[src/rtl/max_pool_2x2.sv]
// Streaming 2x2 stride-2 max-pool over a raster-order signed pixel stream.
// Optional fused ReLU on the pooled result when MAX_POOL_RELU_EN is defined.
module max_pool_2x2 #(
  parameter int DATA_W   = 16,
  parameter int MAX_SIZE = 256
) (
  input  logic                     sys_clk,
  input  logic                     sys_rst,
  input  logic [8:0]               image_size,
  input  logic                     pi_data_valid,
  input  logic signed [DATA_W-1:0] pi_data,
  output logic                     po_data_valid,
  output logic signed [DATA_W-1:0] po_data,
  output logic                     frame_valid
);

  localparam int DEPTH = MAX_SIZE / 2;
  localparam int AW    = (DEPTH > 1) ? $clog2(DEPTH) : 1;

  // Handshake: a sample is taken on every rising edge where pi_data_valid is
  // high and sys_rst is low; po_data_valid/frame_valid are single-cycle strobes
  // with no ready, so the consumer must always accept.

  logic [8:0]               cnt_col_q, cnt_col_d;
  logic [8:0]               cnt_row_q, cnt_row_d;
  logic signed [DATA_W-1:0] pair_lo_q, pair_lo_d;

  logic                     s1_out_q, s1_out_d;
  logic                     s1_frame_q, s1_frame_d;
  logic signed [DATA_W-1:0] s1_pair_q, s1_pair_d;
  logic [AW-1:0]            s1_idx_q, s1_idx_d;

  logic                     s2_out_q, s2_out_d;
  logic                     s2_frame_q, s2_frame_d;
  logic signed [DATA_W-1:0] s2_pair_q, s2_pair_d;
  logic signed [DATA_W-1:0] s2_lb_q;

  logic                     po_valid_q, po_valid_d;
  logic signed [DATA_W-1:0] po_data_q, po_data_d;
  logic                     frame_q, frame_d;

  logic signed [DATA_W-1:0] line_buf [DEPTH];

  logic                     last_col, last_row;
  logic                     col_odd, row_odd;
  logic                     do_pair, do_lo, lb_wr;
  logic signed [DATA_W-1:0] pair_max;
  logic signed [DATA_W-1:0] pooled, pool_out;
  logic [8:0]               col_half;
  logic [AW-1:0]            cur_idx;

  assign last_col = (cnt_col_q == image_size - 9'd1);
  assign last_row = (cnt_row_q == image_size - 9'd1);
  assign col_odd  = cnt_col_q[0];
  assign row_odd  = cnt_row_q[0];
  assign col_half = cnt_col_q >> 1;
  assign cur_idx  = col_half[AW-1:0];
  assign pair_max = (pi_data > pair_lo_q) ? pi_data : pair_lo_q;

  // An odd column always has an even partner; the unpaired last column of an
  // odd-sized map is even and is simply never latched into pair_lo.
  assign do_lo   = pi_data_valid && !col_odd && !last_col;
  assign do_pair = pi_data_valid && col_odd;
  assign lb_wr   = do_pair && !row_odd && !last_row && !sys_rst;

  always_comb begin
    cnt_col_d = cnt_col_q;
    cnt_row_d = cnt_row_q;
    if (pi_data_valid) begin
      if (last_col) begin
        cnt_col_d = '0;
        cnt_row_d = last_row ? 9'd0 : cnt_row_q + 9'd1;
      end else begin
        cnt_col_d = cnt_col_q + 9'd1;
      end
    end
  end

  always_comb begin
    pair_lo_d  = do_lo ? pi_data : pair_lo_q;
    s1_out_d   = do_pair && row_odd;
    s1_frame_d = pi_data_valid && last_col && last_row;
    s1_pair_d  = do_pair ? pair_max : s1_pair_q;
    s1_idx_d   = do_pair ? cur_idx : s1_idx_q;
    s2_out_d   = s1_out_q;
    s2_frame_d = s1_frame_q;
    s2_pair_d  = s1_pair_q;
  end

  always_comb begin
    pooled = (s2_lb_q > s2_pair_q) ? s2_lb_q : s2_pair_q;
`ifdef MAX_POOL_RELU_EN
    pool_out = pooled[DATA_W-1] ? '0 : pooled;
`else
    pool_out = pooled;
`endif
    po_valid_d = s2_out_q;
    po_data_d  = s2_out_q ? pool_out : po_data_q;
    frame_d    = s2_frame_q;
  end

  always_ff @(posedge sys_clk) begin
    if (sys_rst) begin
      cnt_col_q  <= '0;
      cnt_row_q  <= '0;
      pair_lo_q  <= '0;
      s1_out_q   <= 1'b0;
      s1_frame_q <= 1'b0;
      s1_pair_q  <= '0;
      s1_idx_q   <= '0;
      s2_out_q   <= 1'b0;
      s2_frame_q <= 1'b0;
      s2_pair_q  <= '0;
      po_valid_q <= 1'b0;
      po_data_q  <= '0;
      frame_q    <= 1'b0;
    end else begin
      cnt_col_q  <= cnt_col_d;
      cnt_row_q  <= cnt_row_d;
      pair_lo_q  <= pair_lo_d;
      s1_out_q   <= s1_out_d;
      s1_frame_q <= s1_frame_d;
      s1_pair_q  <= s1_pair_d;
      s1_idx_q   <= s1_idx_d;
      s2_out_q   <= s2_out_d;
      s2_frame_q <= s2_frame_d;
      s2_pair_q  <= s2_pair_d;
      po_valid_q <= po_valid_d;
      po_data_q  <= po_data_d;
      frame_q    <= frame_d;
    end
  end

  // Line buffer holds no reset: every entry is rewritten on an even row
  // before the following odd row reads it.
  always_ff @(posedge sys_clk) begin
    if (lb_wr) begin
      line_buf[cur_idx] <= pair_max;
    end
    s2_lb_q <= line_buf[s1_idx_q];
  end

  assign po_data_valid = po_valid_q;
  assign po_data       = po_data_q;
  assign frame_valid   = frame_q;

endmodule

[config.mk]
export PLATFORM = ihp-sg13g2
export DESIGN_NAME = max_pool_2x2
export DESIGN_NICKNAME = d
export VERILOG_FILES = /design/src/rtl/max_pool_2x2.sv
export SDC_FILE = /design/constraint.sdc
export NUM_CORES = 2
export LEC_CHECK = 0
export BUFFER_PORTS_ARGS = -buffer_cell sg13g2_buf_4
export CORE_MARGIN = 20
export CORE_UTILIZATION = 50
export DETAILED_ROUTE_END_ITERATION = 7
export PLACE_DENSITY = 0.71
export SYNTH_ARGS = -nofsm -noshare
export SYNTH_HDL_FRONTEND = slang
export SYNTH_SLANG_ARGS = --single-unit
[constraint.sdc]
create_clock -name sys_clk -period 1.75 [get_ports sys_clk]
set_input_delay 0.0875 -clock sys_clk [delete_from_list [all_inputs] [get_ports sys_clk]]
set_output_delay 0.0875 -clock sys_clk [all_outputs]
set_load 0.01 [all_outputs]
==> flow_metrics.env <==
export IMPL_worst_path_most_repeated_cell="buf_16"
export IMPL_power_density_nw_per_um2=497
export IMPL_crit_arrival_ps=2460
export IMPL_finClkSkew_ps=26.3
export IMPL_path_cells="buf_2, nand2b_2, a21oi_2, a22oi_1, a221oi_1, a21oi_1, o21ai_1, buf_4, mux2_2, buf_16, buf_16, buf_16, buf_8, buf_16, o21ai_1"
export IMPL_finalWorstSetupSlack_ps=-398
export IMPL_max_stage_delay_ps=230
export IMPL_synth_cells=8610
export IMPL_cts_tree="built"
export IMPL_finalSetupViolCount=1949
export IMPL_outcome="finished with violations"
export IMPL_worstMarginPinSlew_ps=533
export IMPL_worstPathMaxFanout=6
export IMPL_max_slew_margin_pct=78.8
export IMPL_grt_first_pass_wirelength_um=614000
export IMPL_comb_power_share_pct=6.0
export IMPL_seqPwrFrac_pct=54.6
export IMPL_post_place_ws_ps=-646
export IMPL_swShare_pct=15.9
export IMPL_grt_pass1_vias=77000
export IMPL_drt_vias_per_instance=6.23
export IMPL_wl_per_cell_um=34.9
export IMPL_cts_root_buffer="buf_16"
export IMPL_dieArea_um2=436000
export IMPL_rows=163
export IMPL_fin_setup_tns_ps=-440800
export IMPL_cts_buffer_depth=4
export IMPL_leakage_nw=10800
export IMPL_drv_fanout=1
export IMPL_insertion_delay_ps=460
export IMPL_gp_congestion=0.494
export IMPL_endpoint_kind="register"
export IMPL_fmax_ghz=0.466
export IMPL_critPathKind="register to register"
export IMPL_hpwl_um=313000
export IMPL_instances_no_fill=12300
export IMPL_num_io_pins=46
export IMPL_route_detailed_drc=0
export IMPL_post_dp_cell_area_um2=219000
export IMPL_die_h_um=660
export IMPL_drtIter0Drc=4784
export IMPL_core_area_um2=382000
export IMPL_max_cap_violations=0
export IMPL_crit_required_ps=2060
export IMPL_internal_power_w=0.104
export IMPL_finalMaxSlewViolations=0
export IMPL_hp_class="register to register"
export IMPL_slowest_stage="a221oi_1"
export IMPL_clkPwrFrac_pct=39.4
export IMPL_num_tap_cells=0
export IMPL_dp_cells=11700
export IMPL_violations="max-fanout violations, negative setup slack"
export IMPL_track_usage_pct=12.0
export IMPL_seq_area_frac_synth_pct=55.0
export IMPL_ys_warn_count=1
export IMPL_ys_ff_latch=2159
export IMPL_initial_core_util_pct=50.3
export IMPL_drive_gt1_share_pct=19.4
export IMPL_cts_clk_slew_worst_paths_ps=30
export IMPL_syn_area_per_cell_um2=22.3
export IMPL_grt_remaining_overflow=0
export IMPL_htree_levels=6
export IMPL_grt_max_degree=17
export IMPL_p_sw_w=0.0196
export IMPL_die_x_um=660
export IMPL_cts_buffers=351
export IMPL_fin_crit_sh_pct=123
export IMPL_final_nets=12300
export IMPL_crit_path_start_kind="register"
export IMPL_grt_antenna_before_repair=2
export IMPL_num_vias=76500
export IMPL_numPortBuffers=45
export IMPL_drt_pass1_iterations=5
export IMPL_irDropWorstVdd_mv=12.2
export IMPL_drt_wl_total_um=429000
export IMPL_hold_viol_final=0
export IMPL_synth_area_um2=192000
export IMPL_synthToLayoutAreaGrowth_pct=29.2
export IMPL_clock_sinks=2159
export IMPL_synth_flop_cell="dfrbpq_1"
export IMPL_antennaDiodeCount=0
export IMPL_rsz0062_at_grt="true"
export IMPL_ys_types=37
export IMPL_post_route_min_period_ps=2150
export IMPL_fin_area_um2=248000
export IMPL_drtAntennaViolNets=0
==> synthesized netlist by cell type, types with 29 or more instances <==
| master | count | area, um2 |
|---|---|---|
| o21ai_1 | 590 | 5350 |
| nor3_2 | 31 | 506 |
| nand2_1 | 634 | 4600 |
| nor2_1 | 1370 | 9940 |
| a21oi_1 | 1372 | 12400 |
| buf_8 | 383 | 9030 |
| buf_4 | 204 | 2960 |
| nand2b_1 | 58 | 526 |
| nor3_1 | 70 | 635 |
| buf_16 | 95 | 4310 |
| mux2_1 | 290 | 5260 |
| buf_2 | 228 | 2070 |
| nor2b_1 | 68 | 617 |
| inv_1 | 49 | 267 |
| nand3_1 | 33 | 299 |
| mux4_1 | 633 | 24100 |
| buf_1 | 155 | 1120 |
| and2_1 | 29 | 263 |
| dfrbpq_1 | 2159 | 106000 |
==> worst max-delay path, delay by kind of cell, from the launching register on <==
family          cells  cell delay [ps]
compound gates      6              810
buf+inv             7              680
mux                 1              210
flops               1              190
simple gates        1              110
==> layout make-up <==
type                    instances  area (um2)
multi-input cells            5336       68800
clock buffers                 393       17800
inverters                      49         267
flip-flops and latches       2159      106000
clock inverters                 1        5.44
repair buffers               2173       40100
fillers                     16100      133000
tie cells                    2159       15700
==> per-stage QoR <==
stage,util [%],total power (W),hold WS [ps]
after global routing,65.1,0.126,129
after CTS,63.5,0.122,91.6
after global placement,57.3,0.0727,248
after detailed placement,57.3,0.0728,253
after floorplan,-,0.0714,246
final,65.1,0.123,257
==> registers in the layout, indices dropped and copies added (netlist names) <==
register	flops
cnt_col_q	9
cnt_row_q	9
frame_d	1
frame_valid	1
line_buf	2048
pair_lo_q	16
po_data	16
po_data_valid	1
po_valid_d	1
s1_frame_q	1
s1_idx_q	7
s1_out_q	1
s1_pair_q	16
s2_lb_q	16
s2_pair_q	16
==> placed cells by master, fill, tap and decap left out, types with 5 or more instances in the layout <==
cell           count
inv_1             50
nand4_1           25
mux2_2            18
buf_2            283
nor2b_1           67
nor3_1            64
and2_1            29
o21ai_1          590
a22oi_1           21
mux4_1           633
a221oi_1          16
tiehi           2159
a21oi_1         1005
nand2_1          629
mux2_1           282
dlygate4sd3_1     19
buf_4            382
dfrbpq_1        2155
buf_8            574
buf_16           694
nand2_2            5
nor4_1             9
nor3_2            37
nand3_1           33
a21oi_2          372
and3_1             7
and4_1             8
nand2b_1          57
xor2_1            25
nor2_1          1366
nor2_2             5
buf_1            614
xnor2_1           17
==> worst paths after layout <==
check,start,to,slack [ps],cells after the start
min,s1_frame_q,frame_d,260,1
max reg2reg,pair_lo_q[1],line_buf[28][6],-400,15
max,pair_lo_q[1],line_buf[28][6],-400,15
min reg2reg,s1_frame_q,frame_d,260,1
==> power by group through the flow <==
stage / logic, W / registers [W] / clock network (W)
final: 0.00738 / 0.0674 / 0.0486
after global routing: 0.00776 / 0.0674 / 0.0504
after detailed placement: 0.00483 / 0.0680 / 0
after floorplan: 0.00357 / 0.0678 / 0
after CTS: 0.00583 / 0.0674 / 0.0485
after global placement: 0.00476 / 0.0679 / 0
==> cells by family (layout without fill, tap and decap cells) <==
group	after synthesis	after routing	share of synthesized area (%)
buffers and inverters	1114	2616	10.3
multiplexers	933	933	15.4
XOR/XNOR	42	42	0.317
AND/OR/NAND/NOR	2354	2354	9.43
other	1	2159	0.00378
flip-flops	2159	2159	55.0
AO/OA/AOI/OAI	2007	2007	9.56
==> repair_timing <==
item | 4_1_cts | 5_1_grt
setup buffers | 109 | 77
hold buffers | 19 | 0
pin swaps | 79 | 108
endpoints found under the hold margin | 37 | 0
resized for setup | 425 | 594
endpoints found under the setup margin | 2068 | 2090
==> per-layer routing <==
| layer | track usage (%) | routed length (um) |
|---|---|---|
| Metal2 | 29.5 | 228000 |
| Metal4 | 0.759 | 20500 |
| Metal5 | 0.0424 | 791 |
| Metal3 | 18.6 | 179000 |
No activity file was read; power rests on OpenSTA's default activity.
